This design was run with a modified .lib file in place of the original IHP SG13G2 PDK's. Gate delays, capacitances and power were changed (see the excerpt below), so these are not the results of the original IHP SG13G2. The PDK's .lef, .gds and wire RC files are unchanged.

## src/rtl/bit_gather.sv

```systemverilog
// Serial-to-parallel gather: collects a bit-serial stream into WIDTH-bit words.
// One capture flop per lane; the completing bit bypasses its flop straight into word_o.
module bit_gather_lane (
   input  logic clk_i,
   input  logic rst_ni,
   input  logic we_i,
   input  logic d_i,
   output logic q_o
);
   always_ff @(posedge clk_i or negedge rst_ni) begin
      if (!rst_ni)   q_o <= 1'b0;
      else if (we_i) q_o <= d_i;
   end
endmodule

module bit_gather #(
   parameter int WIDTH     = 4,
   parameter int MSB_FIRST = 0
) (
   input  logic                     clk_i,
   input  logic                     rst_ni,
   input  logic                     bit_valid_i,
   input  logic                     bit_i,
   output logic                     bit_ready_o,
   input  logic                     flush_i,
   output logic                     word_valid_o,
   output logic [WIDTH-1:0]         word_o,
   input  logic                     word_ready_i,
   output logic [$clog2(WIDTH)-1:0] count_o
);
   localparam int CW = $clog2(WIDTH);
   localparam logic [CW-1:0] LAST = CW'(WIDTH - 1);

   logic [CW-1:0]    count_q;
   logic [WIDTH-1:0] lane_sel;
   logic [WIDTH-1:0] lane_q;
   logic [WIDTH-1:0] word_next;
   logic             last;
   logic             accept;
   logic             complete;
   logic             xfer;

   assign last        = (count_q == LAST);
   // Only the completing bit has to wait for the held word to drain.
   assign bit_ready_o = !(last && word_valid_o && !word_ready_i);
   assign accept      = bit_valid_i && bit_ready_o && !flush_i;
   assign complete    = accept && last;
   assign xfer        = word_valid_o && word_ready_i;
   assign count_o     = count_q;

   for (genvar j = 0; j < WIDTH; j++) begin : g_lane
      localparam int SLOT = (MSB_FIRST != 0) ? (WIDTH - 1 - j) : j;
      assign lane_sel[j] = (count_q == CW'(SLOT));
      bit_gather_lane u_lane (
         .clk_i  (clk_i),
         .rst_ni (rst_ni),
         .we_i   (accept && lane_sel[j]),
         .d_i    (bit_i),
         .q_o    (lane_q[j])
      );
      assign word_next[j] = lane_sel[j] ? bit_i : lane_q[j];
   end

   always_ff @(posedge clk_i or negedge rst_ni) begin
      if (!rst_ni) begin
         count_q <= '0;
      end else if (flush_i) begin
         count_q <= '0;
      end else if (accept) begin
         count_q <= last ? '0 : count_q + CW'(1);
      end
   end

   always_ff @(posedge clk_i or negedge rst_ni) begin
      if (!rst_ni) begin
         word_valid_o <= 1'b0;
         word_o       <= '0;
      end else if (complete) begin
         word_valid_o <= 1'b1;
         word_o       <= word_next;
      end else if (xfer) begin
         word_valid_o <= 1'b0;
      end
   end
endmodule

```

## config.mk

```make
export PLATFORM = ihp-sg13g2
export DESIGN_NAME = bit_gather
export DESIGN_NICKNAME = d
export VERILOG_FILES = /design/src/rtl/bit_gather.sv
export SDC_FILE = /design/constraint.sdc
export NUM_CORES = 1
export LEC_CHECK = 0
export BUFFER_PORTS_ARGS = -buffer_cell sg13g2_buf_4
export CAP_MARGIN = 20
export CELL_PAD_IN_SITES_DETAIL_PLACEMENT = 0
export CELL_PAD_IN_SITES_GLOBAL_PLACEMENT = 1
export CORE_AREA = 17 17 80 83
export DETAILED_ROUTE_END_ITERATION = 8
export DIE_AREA = 0 0 97 100
export LIB_FILES = /design/modified/sg13g2_stdcell_typ_1p20V_25C.lib
export PLACE_DENSITY = 0.45
export SETUP_SLACK_MARGIN = 0.05
export SLEW_MARGIN = 20
export SYNTH_ARGS = -nofsm -noshare
export SYNTH_HDL_FRONTEND = slang
export SYNTH_SLANG_ARGS = --single-unit
```

## constraint.sdc

```tcl
create_clock -name clk_i -period 0.8 [get_ports clk_i]
set_input_delay 0.08 -clock clk_i [delete_from_list [all_inputs] [get_ports clk_i]]
set_output_delay 0.08 -clock clk_i [all_outputs]
set_load 0.02 [all_outputs]
```

## ihp-sg13g2_excerpts/config.mk

```make
# Some lines of ihp-sg13g2/config.mk
# A value set with ?= is a default, which the design's own settings replace.
export DONT_USE_CELLS += \
sg13g2_lgcp_1 \
sg13g2_sighold \
sg13g2_slgcp_1 \
sg13g2_dfrbp_2
export MIN_ROUTING_LAYER    ?= Metal2
export MAX_ROUTING_LAYER    ?= Metal5
```

## ihp-sg13g2_excerpts/tech.lef

```lef
# Some lines of ihp-sg13g2/lef/sg13g2_tech.lef
LAYER Metal2
  TYPE ROUTING ;
  DIRECTION VERTICAL ;
  PITCH 0.48 ;
  WIDTH 0.20 ;
END Metal2
LAYER Metal3
  TYPE ROUTING ;
  DIRECTION HORIZONTAL ;
  PITCH 0.42 ;
  WIDTH 0.20 ;
END Metal3
LAYER Metal4
  TYPE ROUTING ;
  DIRECTION VERTICAL ;
  PITCH 0.48 ;
  WIDTH 0.20 ;
END Metal4
LAYER Metal5
  TYPE ROUTING ;
  DIRECTION HORIZONTAL ;
  PITCH 0.42 ;
  WIDTH 0.20 ;
END Metal5
# Some lines of ihp-sg13g2/lef/sg13g2_stdcell.lef
SITE CoreSite
  CLASS CORE ;
  SIZE 0.48 BY 3.78 ;
END CoreSite
```

## ihp-sg13g2_excerpts/setRC.tcl

```tcl
# Some lines of ihp-sg13g2/setRC.tcl
# Resistance in kohm and capacitance in pF, per um of wire. Final timing uses extracted values instead.
set_layer_rc -layer Metal2 -resistance 2.53519E-03 -capacitance 1.69121E-04
set_layer_rc -layer Metal3 -resistance 1.54329E-03 -capacitance 1.82832E-04
set_layer_rc -layer Metal4 -resistance 6.31424E-04 -capacitance 1.66454E-04
set_layer_rc -layer Metal5 -resistance 6.84051E-04 -capacitance 8.57431E-05
set_wire_rc -signal -resistance 2.07259E-03 -capacitance 1.73072E-04
set_wire_rc -clock -resistance 2.48603E-03 -capacitance 1.44812E-04
```

## ihp-sg13g2_excerpts/modified/cells.lib

```liberty
/* Modified .lib (not the original IHP SG13G2 values) */
/* An excerpt, not the whole library; the values are the modified ones that the flow read. It holds,
   for a selection of cell families, the type with the most total area after synthesis (run 1). Some
   cells of the worst setup path after layout (run 1) are included. Delay tables are given for some
   arcs of that path, cut to the rows and columns near its slews and loads. Of an arc's conditions,
   only those that set its delay on the path are kept. The other tables are samples, cut to their
   first index points. Other cells, attributes and tables are omitted. */
/* /design/modified/sg13g2_stdcell_typ_1p20V_25C.lib (modified) */
library (sg13g2_stdcell_typ_1p20V_25C) {
  delay_model : table_lookup;
  capacitive_load_unit (1,pf);
  leakage_power_unit : "1pW";
  time_unit : "1ns";
  voltage_unit : "1V";
  nom_voltage : 1.2;
  power_lut_template (POWER_7x7ds1) {
    variable_1 : input_transition_time;
    variable_2 : total_output_net_capacitance;
  }
  lu_table_template (TIMING_DELAY_7x7ds1) {
    variable_1 : input_net_transition;
    variable_2 : total_output_net_capacitance;
  }
  power_lut_template (passive_POWER_7x1ds1) {
    variable_1 : input_transition_time;
  }
  cell (sg13g2_a21oi_1) {
    area : 9.072;
    cell_leakage_power : 298.785;
    pin (Y) {
      direction : "output";
      function : "!((A1*A2)+B1)";
      timing () {
        related_pin : "A1";
        timing_sense : negative_unate;
        timing_type : combinational;
        cell_rise (TIMING_DELAY_7x7ds1) {
          index_1 ("0.0186, 0.0966, 0.174");
          index_2 ("0.001, 0.0234, 0.039");
          values ( \
            "0.0389355, 0.148323, 0.223051", \
            "0.0602977, 0.175264, 0.250344", \
            "0.0719914, 0.197915, 0.27395" \
          );
        }
      }
    }
    pin (A1) {
      direction : "input";
      capacitance : 0.0020796;
    }
    pin (A2) {
      direction : "input";
      capacitance : 0.00210415;
    }
    pin (B1) {
      direction : "input";
      capacitance : 0.00198602;
    }
  }
  cell (sg13g2_buf_8) {
    area : 23.5872;
    cell_leakage_power : 1399.23;
    pin (X) {
      direction : "output";
      function : "A";
      timing () {
        related_pin : "A";
        timing_sense : positive_unate;
        timing_type : combinational;
        cell_rise (TIMING_DELAY_7x7ds1) {
          index_1 ("0.0186, 0.0966");
          index_2 ("0.001, 0.1872");
          values ( \
            "0.039668, 0.0913848", \
            "0.0665117, 0.119063" \
          );
        }
      }
    }
    pin (A) {
      direction : "input";
      capacitance : 0.00573907;
    }
  }
  cell (sg13g2_dfrbpq_1) {
    area : 48.9888;
    cell_leakage_power : 765.774;
    pin (Q) {
      direction : "output";
      function : "IQ";
      timing () {
        related_pin : "CLK";
        timing_sense : non_unate;
        timing_type : rising_edge;
        cell_rise (TIMING_DELAY_7x7ds1) {
          index_1 ("0.0186, 0.0966, 0.174");
          index_2 ("0.001, 0.0234, 0.039");
          values ( \
            "0.090661, 0.128502, 0.153626", \
            "0.112452, 0.150627, 0.175818", \
            "0.12734, 0.165445, 0.190629" \
          );
        }
      }
    }
    pin (CLK) {
      direction : "input";
      capacitance : 0.00276968;
      internal_power () {
        rise_power (passive_POWER_7x1ds1) {
          index_1 ("0.0186, 0.0966");
          values ( \
            "0.0144713, 0.0139653" \
          );
        }
      }
    }
    pin (D) {
      direction : "input";
      capacitance : 0.00141962;
    }
    pin (RESET_B) {
      direction : "input";
      capacitance : 0.00508666;
    }
    ff (IQ,IQN) {
      clear : "RESET_B'";
      clocked_on : "CLK";
      next_state : "D";
    }
  }
  cell (sg13g2_inv_2) {
    area : 7.2576;
    cell_leakage_power : 172.56;
    pin (Y) {
      direction : "output";
      function : "!(A)";
      timing () {
        related_pin : "A";
        timing_sense : negative_unate;
        timing_type : combinational;
        cell_fall (TIMING_DELAY_7x7ds1) {
          index_1 ("0.0186, 0.0966, 0.174");
          index_2 ("0.001, 0.0468");
          values ( \
            "0.0117659, 0.0487335", \
            "0.0232683, 0.0797293", \
            "0.0292143, 0.102809" \
          );
        }
      }
    }
    pin (A) {
      direction : "input";
      capacitance : 0.00527764;
    }
  }
  cell (sg13g2_mux2_1) {
    area : 18.144;
    cell_leakage_power : 532.092;
    pin (X) {
      direction : "output";
      function : "(!S*A0)+(S*A1)";
      timing () {
        related_pin : "S";
        timing_sense : negative_unate;
        timing_type : combinational;
        when : "(A0 * !A1)";
        cell_fall (TIMING_DELAY_7x7ds1) {
          index_1 ("0.174, 0.3294");
          index_2 ("0.001, 0.0234");
          values ( \
            "0.12369, 0.165858", \
            "0.14322, 0.185448" \
          );
        }
      }
      internal_power () {
        related_pin : "S";
        rise_power (POWER_7x7ds1) {
          index_1 ("0.0186, 0.0966, 0.174");
          index_2 ("0.001, 0.0234, 0.039");
          values ( \
            "0.0129798, 0.013524, 0.0135634", \
            "0.0128492, 0.0133658, 0.0134493", \
            "0.0128045, 0.01322, 0.0133081" \
          );
        }
      }
    }
    pin (A0) {
      direction : "input";
      capacitance : 0.00211322;
    }
    pin (A1) {
      direction : "input";
      capacitance : 0.0021923;
    }
    pin (S) {
      direction : "input";
      capacitance : 0.00383824;
    }
  }
  cell (sg13g2_nand2b_1) {
    area : 9.072;
    cell_leakage_power : 171.062;
    pin (Y) {
      direction : "output";
      function : "!(!A_N*B)";
      timing () {
        related_pin : "A_N";
        timing_sense : positive_unate;
        timing_type : combinational;
        cell_rise (TIMING_DELAY_7x7ds1) {
          index_1 ("0.0186, 0.0966");
          index_2 ("0.001, 0.0234, 0.039");
          values ( \
            "0.0338584, 0.0764159, 0.104705", \
            "0.0555367, 0.0984653, 0.126875" \
          );
        }
      }
    }
    pin (A_N) {
      direction : "input";
      capacitance : 0.00206281;
    }
    pin (B) {
      direction : "input";
      capacitance : 0.00278334;
    }
  }
  cell (sg13g2_nor3_1) {
    area : 9.072;
    cell_leakage_power : 211.087;
    pin (Y) {
      direction : "output";
      function : "!(A+B+C)";
      internal_power () {
        related_pin : "C";
        rise_power (POWER_7x7ds1) {
          index_1 ("0.0186, 0.0966, 0.174");
          index_2 ("0.001, 0.0234");
          values ( \
            "0.00390589, 0.00433554", \
            "0.00372839, 0.00405345", \
            "0.00388324, 0.00398013" \
          );
        }
      }
    }
    pin (A) {
      direction : "input";
      capacitance : 0.002469;
    }
    pin (B) {
      direction : "input";
      capacitance : 0.00247825;
    }
    pin (C) {
      direction : "input";
      capacitance : 0.00237698;
    }
  }
  cell (sg13g2_nor4_2) {
    area : 21.7728;
    pin (Y) {
      direction : "output";
      function : "!(A+B+C+D)";
      timing () {
        related_pin : "A";
        timing_sense : negative_unate;
        timing_type : combinational;
        cell_rise (TIMING_DELAY_7x7ds1) {
          index_1 ("0.0186, 0.0966, 0.174");
          index_2 ("0.001, 0.0468");
          values ( \
            "0.101196, 0.351364", \
            "0.124361, 0.375029", \
            "0.139516, 0.392805" \
          );
        }
      }
    }
    pin (A) {
      direction : "input";
      capacitance : 0.00472228;
    }
    pin (B) {
      direction : "input";
      capacitance : 0.00468807;
    }
    pin (C) {
      direction : "input";
      capacitance : 0.00465109;
    }
    pin (D) {
      direction : "input";
      capacitance : 0.00453786;
    }
  }
  cell (sg13g2_or2_2) {
    area : 10.8864;
    cell_leakage_power : 408.529;
    pin (X) {
      direction : "output";
      function : "(A+B)";
      timing () {
        related_pin : "A";
        timing_sense : positive_unate;
        timing_type : combinational;
        cell_rise (TIMING_DELAY_7x7ds1) {
          index_1 ("0.0186, 0.0966");
          index_2 ("0.001, 0.0468");
          values ( \
            "0.0406122, 0.0842941", \
            "0.0659544, 0.110105" \
          );
        }
      }
    }
    pin (A) {
      direction : "input";
      capacitance : 0.00171926;
    }
    pin (B) {
      direction : "input";
      capacitance : 0.00159854;
    }
  }
}
```

Results with the modified .lib:
* Use of the excerpt's cells after synthesis (run 1)
** Cells by type
- dfrbpq_1 :: count 10, area of all instances 489.9 um^2
- mux2_1 :: count 7, area of all instances 127.0 um^2
- nor3_1 :: count 6, area of all instances 54.4 um^2
- buf_8 :: count 1, area of all instances 23.6 um^2
- nor4_2 :: count 1, area of all instances 21.8 um^2
- a21oi_1 :: count 2, area of all instances 18.1 um^2
- or2_2 :: count 1, area of all instances 10.9 um^2
- nand2b_1 :: count 1, area of all instances 9.1 um^2
- inv_2 :: count 1, area of all instances 7.3 um^2
- other types (5) :: count 5, area of all instances 41.7 um^2
- all cells :: count 35, area of all instances 803.8 um^2

* Cell delays on the worst setup path of the routed design (run 1)
Extracted parasitics: loads include the wires, and delays are computed at the effective capacitance, not at the whole load.
** Start of the path
- Path type :: reg2reg
- Launch clock arrival :: 0.1061 ns
** Arc by arc
- dfrbpq_1 :: pins CLK -> Q, edge in and out rise -> rise, input wire delay 0.0000 ns, input slew 0.0422 ns, fanout 8, load 0.0337 pF, cell delay 0.1517 ns, output arrival 0.2578 ns
- inv_2 :: pins A -> Y, edge in and out rise -> fall, input wire delay 0.0003 ns, input slew 0.0825 ns, fanout 2, load 0.0088 pF, cell delay 0.0301 ns, output arrival 0.2882 ns
- nor4_2 :: pins A -> Y, edge in and out fall -> rise, input wire delay 0.0001 ns, input slew 0.0200 ns, fanout 5, load 0.0235 pF, cell delay 0.2244 ns, output arrival 0.5127 ns
- mux2_1 :: pins S -> X, edge in and out rise -> fall, input wire delay 0.0004 ns, input slew 0.2257 ns, fanout 1, load 0.0018 pF, cell delay 0.1317 ns, output arrival 0.6448 ns
** At the end point
- Arrival time :: 0.6448 ns
- Data required time :: 0.8402 ns
- Slack :: 0.1954 ns

Results with the modified .lib:
==> metrics.md, run 1 <==
| Metric | Value |
|---|---|
| Status | `complete, no violations` |
| Final core utilization | `26.6%` |
| Post-synthesis sequential area ratio | `60.9%` |
| Effective utilization at floorplan | `21.3%` |
| Slew Viols, Final | `0` |
| CTS Sinks | `10` |
| Fin crit share | `75.6%` |
| Fin Clk Skew | `0.00329 ns` |
| HP Class | `primary input to flop` |
| Post-DRT Antenna Nets | `0` |
| WL Metal3 | `635 um` |
| Post-CTS Setup Repair Bufs | `0` |
| Layout cell share with drive strength beyond 1 | `39.2%` |
| Synthesized area per cell | `23.0 um^2` |
| Final Power | `0.00141 W` |
| Synth Cell Area | `804 um^2` |
| Worst Setup End Kind | `flop` |
| Iter 0 DRT Violations | `14` |
| Fin crit period | `0.605 ns` |
| Clk pwr share | `12.1%` |
| Gr usage total | `2.16%` |
| Synth cell count leaders | `dfrbpq_1, mux2_1, nor3_1, a21oi_1` |
| WL Metal2 | `671 um` |
| # resized after CTS | `0` |
| Post-Route WL | `1.31 mm` |
| Cell Pwr Density | `1400 nW/um^2` |
| CTS tree | `built` |
| Complex-gate fraction of the synthesized area | `2.26%` |
| Vias per std cell | `5.33` |
| Synth Register Bits | `10` |
| Die Width | `97 um` |
| CTS Root Cell | `buf_2` |
| DP HPWL | `1.07 mm` |
| Synth area leaders | `dfrbpq_1, mux2_1, nor3_1` |
| CP max FO | `8` |
| Maxcap violations | `0` |
| Clk buf depth | `2` |
| DR vias | `272` |
| Initial antenna violation count | `0` |
| Vias in the first global route | `324` |
| Port Buffers | `13` |
| Xor/xnor share of the synthesized area | `0%` |
| Worst-path clk slew | `0.04 ns` |
| Hold_ws | `0.0675 ns` |
| Worst vdd ir | `3.07 mV` |
| Mapped Nets | `41` |
| Worst slew margin | `91.0%` |
| N_taps | `0` |
| Pre-antenna DRT Iters | `2` |
| Die area | `9700 um^2` |
| CP required | `0.84 ns` |
| Clock buffer count from CTS | `3` |
| Post-Synthesis Cells | `35` |
| Max-fanout violation count | `0` |
| P_int | `0.00122 W` |
| GPL Wtd Cong | `0.469` |
| YS warnings | `1` |
| Worst slew pin tran | `0.226 ns` |
| Remaining global-route overflow | `0` |
| Setup TNS | `0 ns` |
| I/O pin cnt | `14` |
| Max Clock Freq | `1.65 GHz` |
| Top Layer Used | `Metal3` |
| Most numerous cell in the Yosys netlist | `dfrbpq_1` |
| Core region area | `3770 um^2` |
| Diode count | `0` |
| First-pass GRT wire length | `2.07 mm` |
| Synth Flop Type | `dfrbpq_1` |
| Post-synthesis mux area share | `15.8%` |
| CP Launch Type | `flop` |
| CP Class | `flop to flop` |
| Register share of total power | `75.5%` |
| Cells after DPL | `48` |
| RSZ-0062 raised after global routing | `false` |
| Netlist cell types | `14` |
| Sw Pwr | `0.000186 W` |
| CTS H-Tree Depth | `1` |
| FP Rows | `16` |
| Final hold vios | `0` |
| Area share of the largest cell type after synthesis | `60.9%` |
| P_leak | `398 nW` |
| NumNets Final | `59` |
| WL per Instance | `25.6 um` |
| Hold-fix buffers, CTS | `0` |
| Die Y | `100 um` |
| Post-Layout Cell Count | `51` |
| Largest family of logic cells by synthesized area | `simple AND/OR/NAND/NOR gates` |
| Gate power share | `12.4%` |
| DR WL Metal4 | `0 um` |
| Synth area leader | `dfrbpq_1` |
| Largest net degree at the start of global routing | `9` |
| Simple-gate share of the synthesized area | `16.5%` |
| Final setup violation count | `0` |
| DRC | `0` |
| P&R area growth vs syn | `24.8%` |
| Net Sw Frac | `13.2%` |
| Clk Latency, worst-skew pair | `0.11 ns` |
| WP data arrival | `0.64 ns` |
[placed cells by master (no fill, tap or decap)]
master	Yosys	final
inv_2	1	1
nand3_1	1	1
buf_2	0	3
buf_1	0	1
dfrbpq_1	10	10
inv_1	1	1
nor3_1	6	6
a21oi_1	2	2
nor2_1	1	1
mux2_1	7	7
nand2_1	1	1
buf_4	0	13
nand2b_1	1	1
or2_2	1	1
nor2b_2	1	1
nor4_2	1	1
[path summary, 6_finish.rpt]
kind | from | to | slack, ns | depth (start not counted)
setup / recovery | count_o[0]$_DFFE_PN0P_ | word_o[0]$_DFFE_PN0P_ | 0.20 | 3
hold / removal | flush_i | count_o[0]$_DFFE_PN0P_ | 0.07 | 2
setup reg to reg | count_o[0]$_DFFE_PN0P_ | word_o[0]$_DFFE_PN0P_ | 0.20 | 3
hold reg to reg | word_o[2]$_DFFE_PN0P_ | word_o[2]$_DFFE_PN0P_ | 0.18 | 1
max in group asynchronous | rst_ni | word_o[0]$_DFFE_PN0P_ | 0.57 | 2
min in group asynchronous | rst_ni | word_valid_o$_DFFE_PN0P_ | 0.10 | 1
[cell families after synthesis]
| family | count (synthesis) |
|---|---|
| muxes | 7 |
| buffers and inverters | 3 |
| and+or+nand+nor | 13 |
| DFF | 10 |
| AOI/OAI and AO/OA | 2 |
[metrics by stage]
step	instance area (um^2)	worst slack, ns
finish	1000	0.195
global route	1000	0.122
CTS	1000	0.162
detailed placement	976	0.170
global placement	976	0.192
floorplan	804	0.213
[power groups by stage]
| stage | clock [W] | combinational [W] | sequential (W) |
|---|---|---|---|
| after floorplan | 0 | 0.0000807 | 0.00109 |
| after global placement | 0 | 0.000182 | 0.00108 |
| after detailed placement | 0 | 0.000179 | 0.00108 |
| after CTS | 0.000181 | 0.000179 | 0.00106 |
| after global routing | 0.000202 | 0.000189 | 0.00107 |
| final | 0.000170 | 0.000175 | 0.00106 |
[final cells by class]
type,instances,area (um^2)
Fill cell,253,2770
Sequential cell,10,490
Multi-Input combinational cell,22,278
Timing Repair Buffer,14,196
Clock buffer,3,27.2
Inverter,2,12.7
[state kept, by name (all words and copies together) (netlist names)]
| name | cells |
|---|---|
| g_lane.u_lane.q_o | 3 |
| count_o | 2 |
| word_valid_o | 1 |
| word_o | 4 |
[layer usage]
metal / vias up / track usage, %
Metal2: 109 / 4.85
Metal4: 0 / 0
Metal5: - / 0
Metal1: 163 / -
Metal3: 0 / 3.91
[critical path: stages, from the launching register on]
cell and delay (ns):
dfrbpq_1 0.15, inv_2 0.03, nor4_2 0.22, mux2_1 0.13
No activity file was read; power rests on OpenSTA's default activity.
==> run 2, diff against run 1 <==
--- a/config.mk
+++ b/config.mk
@@ -5,6 +5,7 @@
 export SDC_FILE = /design/constraint.sdc
 export NUM_CORES = 1
 export LEC_CHECK = 0
+export ABC_AREA = 1
 export BUFFER_PORTS_ARGS = -buffer_cell sg13g2_buf_4
 export CAP_MARGIN = 20
 export CELL_PAD_IN_SITES_DETAIL_PLACEMENT = 0
@@ -13,7 +14,7 @@
 export DETAILED_ROUTE_END_ITERATION = 8
 export DIE_AREA = 0 0 97 100
 export LIB_FILES = /design/modified/sg13g2_stdcell_typ_1p20V_25C.lib
-export PLACE_DENSITY = 0.45
+export PLACE_DENSITY = 0.5
 export SETUP_SLACK_MARGIN = 0.05
 export SLEW_MARGIN = 20
 export SYNTH_ARGS = -nofsm -noshare
Results with the modified .lib:
==> run 2 against run 1 <==
  * Clock power about the same
  * Sequential power about the same
  * Hold slack improved by 0.0097 ns
  * Critical endpoint is now word_o[2]$_DFFE_PN0P_
  * Clock skew about the same
  * Setup slack improved by 0.085 ns
  * Critical path depth increased by 3
  * Final area increased by 11%
  * Non-clock buffer count unchanged
  * Global-route usage increased by 0.68 points
  * Combinational power decreased by 7%
==> metrics.md, run 2 <==
| Metric | Value |
|---|---|
| WL per Instance | `20.6 um (-19%)` |
| Cell Pwr Density | `1230 nW/um^2 (-12%)` |
| CP Class | `flop to flop` |
| CTS tree | `built` |
| CP max FO | `6 (-2)` |
| CTS Root Cell | `buf_2` |
| Worst-path clk slew | `0.04 ns (about the same)` |
| Vias in the first global route | `471 (+45%)` |
| WP data arrival | `0.56 ns (-0.08 ns)` |
| Worst reg-to-reg setup slack | `0.28 ns (+0.09 ns)` |
| CTS H-Tree Depth | `1 (unchanged)` |
| Flip-flop count of the largest register after layout | `4 (unchanged)` |
| Iter 0 DRT Violations | `13 (-1)` |
| DP HPWL | `1.33 mm (+24%)` |
| Register share of total power | `75.8% (+0.3 points)` |
| Synth Register Bits | `10 (unchanged)` |
| Effective utilization at floorplan | `23.5% (+2.2 points)` |
| Post-CTS Setup Repair Bufs | `0 (unchanged)` |
| Remaining global-route overflow | `0 (unchanged)` |
| Largest net degree at the start of global routing | `8 (-1)` |
| Most numerous cell in the Yosys netlist | `nand2_1` |
| Port Buffers | `13 (unchanged)` |
| Largest family of logic cells by synthesized area | `simple AND/OR/NAND/NOR gates` |
| Worst slew pin tran | `0.180 ns (-0.0461 ns)` |
| Top reg by flops | `word_o` |
| Post-synthesis sequential area ratio | `55.2% (-5.7 points)` |
| FP Rows | `16 (unchanged)` |
| Hold_ws | `0.0772 ns (+0.00971 ns)` |
| Fin crit period | `0.519 ns (-0.0852 ns)` |
| Complex-gate fraction of the synthesized area | `6.13% (+3.9 points)` |
| DRC | `0 (unchanged)` |
| NumNets Final | `85 (+44%)` |
| Worst Setup End Kind | `flop` |
| Synth Flop Type | `dfrbpq_1` |
| Post-synthesis mux area share | `0% (-16 points)` |
| Post-Place Worst Slack | `0.290 ns (+0.120 ns)` |
| P_leak | `372 nW (-6.5%)` |
| Most frequent cells in the layout | `nand2_1, buf_4, dfrbpq_1` |
| Final setup violation count | `0 (unchanged)` |
| Xor/xnor share of the synthesized area | `0% (unchanged)` |
| Gate power share | `11.8% (-0.6 points)` |
| Mapped Nets | `66 (+61%)` |
| P&R area growth vs syn | `25.2%` |
| CP Launch Type | `flop` |
| CP required | `0.84 ns (about the same)` |
| I/O pin cnt | `14 (unchanged)` |
| Synth Cell Area | `887 um^2 (+10%)` |
| CTS Sinks | `10 (unchanged)` |
| First-pass GRT wire length | `2.83 mm (+36%)` |
| Worst vdd ir | `9.34 mV (+200%)` |
| Worst Slack Setup Final | `0.281 ns (+0.0852 ns)` |
| Sw Pwr | `0.000205 W (+10%)` |
| Gr usage total | `2.84% (+0.68 points)` |
| Synth area leaders | `dfrbpq_1, nand2_1, o21ai_1` |
| Core region area | `3770 um^2 (unchanged)` |
| Simple-gate share of the synthesized area | `33.1% (+17 points)` |
| Area share of the largest cell type after synthesis | `55.2% (-5.7 points)` |
| Final hold vios | `0 (unchanged)` |
| Final Power | `0.00137 W (-2.7%)` |
| Fin Clk Skew | `0.00360 ns (+0.000315 ns)` |
| Diode count | `0 (unchanged)` |
| Clk pwr share | `12.4% (+0.3 points)` |
| Maxcap violations | `0 (unchanged)` |
| Slew Viols, Final | `0 (unchanged)` |
| Max-fanout violation count | `0 (unchanged)` |
| Status | `complete, no violations` |
| Net Sw Frac | `15.0% (+1.7 points)` |
| HP Class | `primary input to flop` |
| Clk buf depth | `2 (unchanged)` |
| Die Y | `100 um (unchanged)` |
| Fin crit share | `64.9% (-11 points)` |
| Synth area leader | `dfrbpq_1` |
| # resized after CTS | `0 (unchanged)` |
| DR vias | `409 (+50%)` |
| P_int | `0.00116 W (-4.7%)` |
| Hold-fix buffers, CTS | `0 (unchanged)` |
| Die Width | `97 um (unchanged)` |
| Max Clock Freq | `1.93 GHz (+16%)` |
| Post-DRT Antenna Nets | `0 (unchanged)` |
| RSZ-0062 raised after global routing | `false` |
| Post-Route WL | `1.59 mm (+22%)` |
| Layout cell share with drive strength beyond 1 | `28.6% (-11 points)` |
| Synth cell count leaders | `nand2_1, dfrbpq_1, o21ai_1, inv_1, nand4_1` |
| Clk Latency, worst-skew pair | `0.11 ns (about the same)` |
| Vias per std cell | `5.31 (-0.41%)` |
| Clock buffer count from CTS | `3 (unchanged)` |
| N_taps | `0 (unchanged)` |
| YS warnings | `1 (unchanged)` |
| Final core utilization | `29.4% (+2.8 points)` |
| GPL Wtd Cong | `0.450 (-4.1%)` |
| Die area | `9700 um^2 (unchanged)` |
| Setup TNS | `0 ns (unchanged)` |
| Synthesized area per cell | `14.8 um^2 (-36%)` |
| Post-Synthesis Cells | `60 (+71%)` |
| Initial antenna violation count | `0 (unchanged)` |
| Worst slew margin | `92.8% (+1.8 points)` |
| Pre-antenna DRT Iters | `2 (unchanged)` |
| Netlist cell types | `9 (-5)` |
| Commonest non-fill, non-tap cell in the layout | `nand2_1` |
==> run 2: changes by cell type after synthesis, moves of 2 or more <==
cell     before  now
inv_2         1    3
mux2_1        7    0
nor3_1        6    0
nand3_1       1    3
o21ai_1       0    6
nand4_1       0    4
a21oi_1       2    0
nand2_2       0    3
nand2_1       1   25
inv_1         1    5
==> run 2: final timing paths <==
path / start / end / depth (start not counted)
max: count_o[1]$_DFFE_PN0P_ / word_o[2]$_DFFE_PN0P_ / 6
min: bit_i / word_o[3]$_DFFE_PN0P_ / 3
max reg2reg: count_o[1]$_DFFE_PN0P_ / word_o[2]$_DFFE_PN0P_ / 6
min reg2reg: word_o[1]$_DFFE_PN0P_ / word_o[1]$_DFFE_PN0P_ / 2
max in group asynchronous: rst_ni / word_valid_o$_DFFE_PN0P_ / 2
min in group asynchronous: rst_ni / g_lane[1].u_lane.q_o$_DFFE_PN0P_ / 1
==> run 2: stage by stage <==
| step | cell area [um^2] | std cells |
|---|---|---|
| finish | 1110 | 77 |
| global route | 1110 | 77 |
| CTS | 1110 | 77 |
| detailed placement | 1080 | 74 |
| global placement | 1080 | 74 |
| floorplan | 887 | 60 |
==> run 2: cells by family (layout without fill, tap and decap cells) <==
kind of cell	Yosys count	in the layout
AO/OA/AOI/OAI	6	6
buffers and inverters	8	25
flip-flops	10	10
AND/OR/NAND/NOR	36	36
==> run 2: power by group through the flow <==
stage	registers [W]	logic [W]	clock network, W
after floorplan	0.00106	0.0000669	0
after global placement	0.00105	0.000167	0
after detailed placement	0.00105	0.000165	0
after CTS	0.00104	0.000166	0.000177
after global routing	0.00104	0.000184	0.000209
final	0.00104	0.000162	0.000170
==> run 2: critical path, cell delays in order (launching register included) <==
cell,delay (ns)
dfrbpq_1,0.14
nand2_2,0.04
inv_2,0.02
nand4_1,0.15
inv_2,0.05
nand2_1,0.03
nand2_1,0.02
==> run 2: area by class of cell <==
class | count | area, um^2
Inverter | 8 | 49.0
Timing Repair Buffer | 14 | 196
Multi-Input combinational cell | 42 | 348
Clock buffer | 3 | 27.2
Fill cell | 265 | 2660
Sequential cell | 10 | 490
==> run 2: metal layers <==
layer | track usage, % | vias to the layer above | wire, um | share of wire (%)
Metal3 | 4.41 | 0 | 687 | 43
Metal1 | - | 233 | - | -
Metal5 | 0 | - | 0 | 0
Metal2 | 7.41 | 176 | 901 | 57
Metal4 | 0 | 0 | 0 | 0
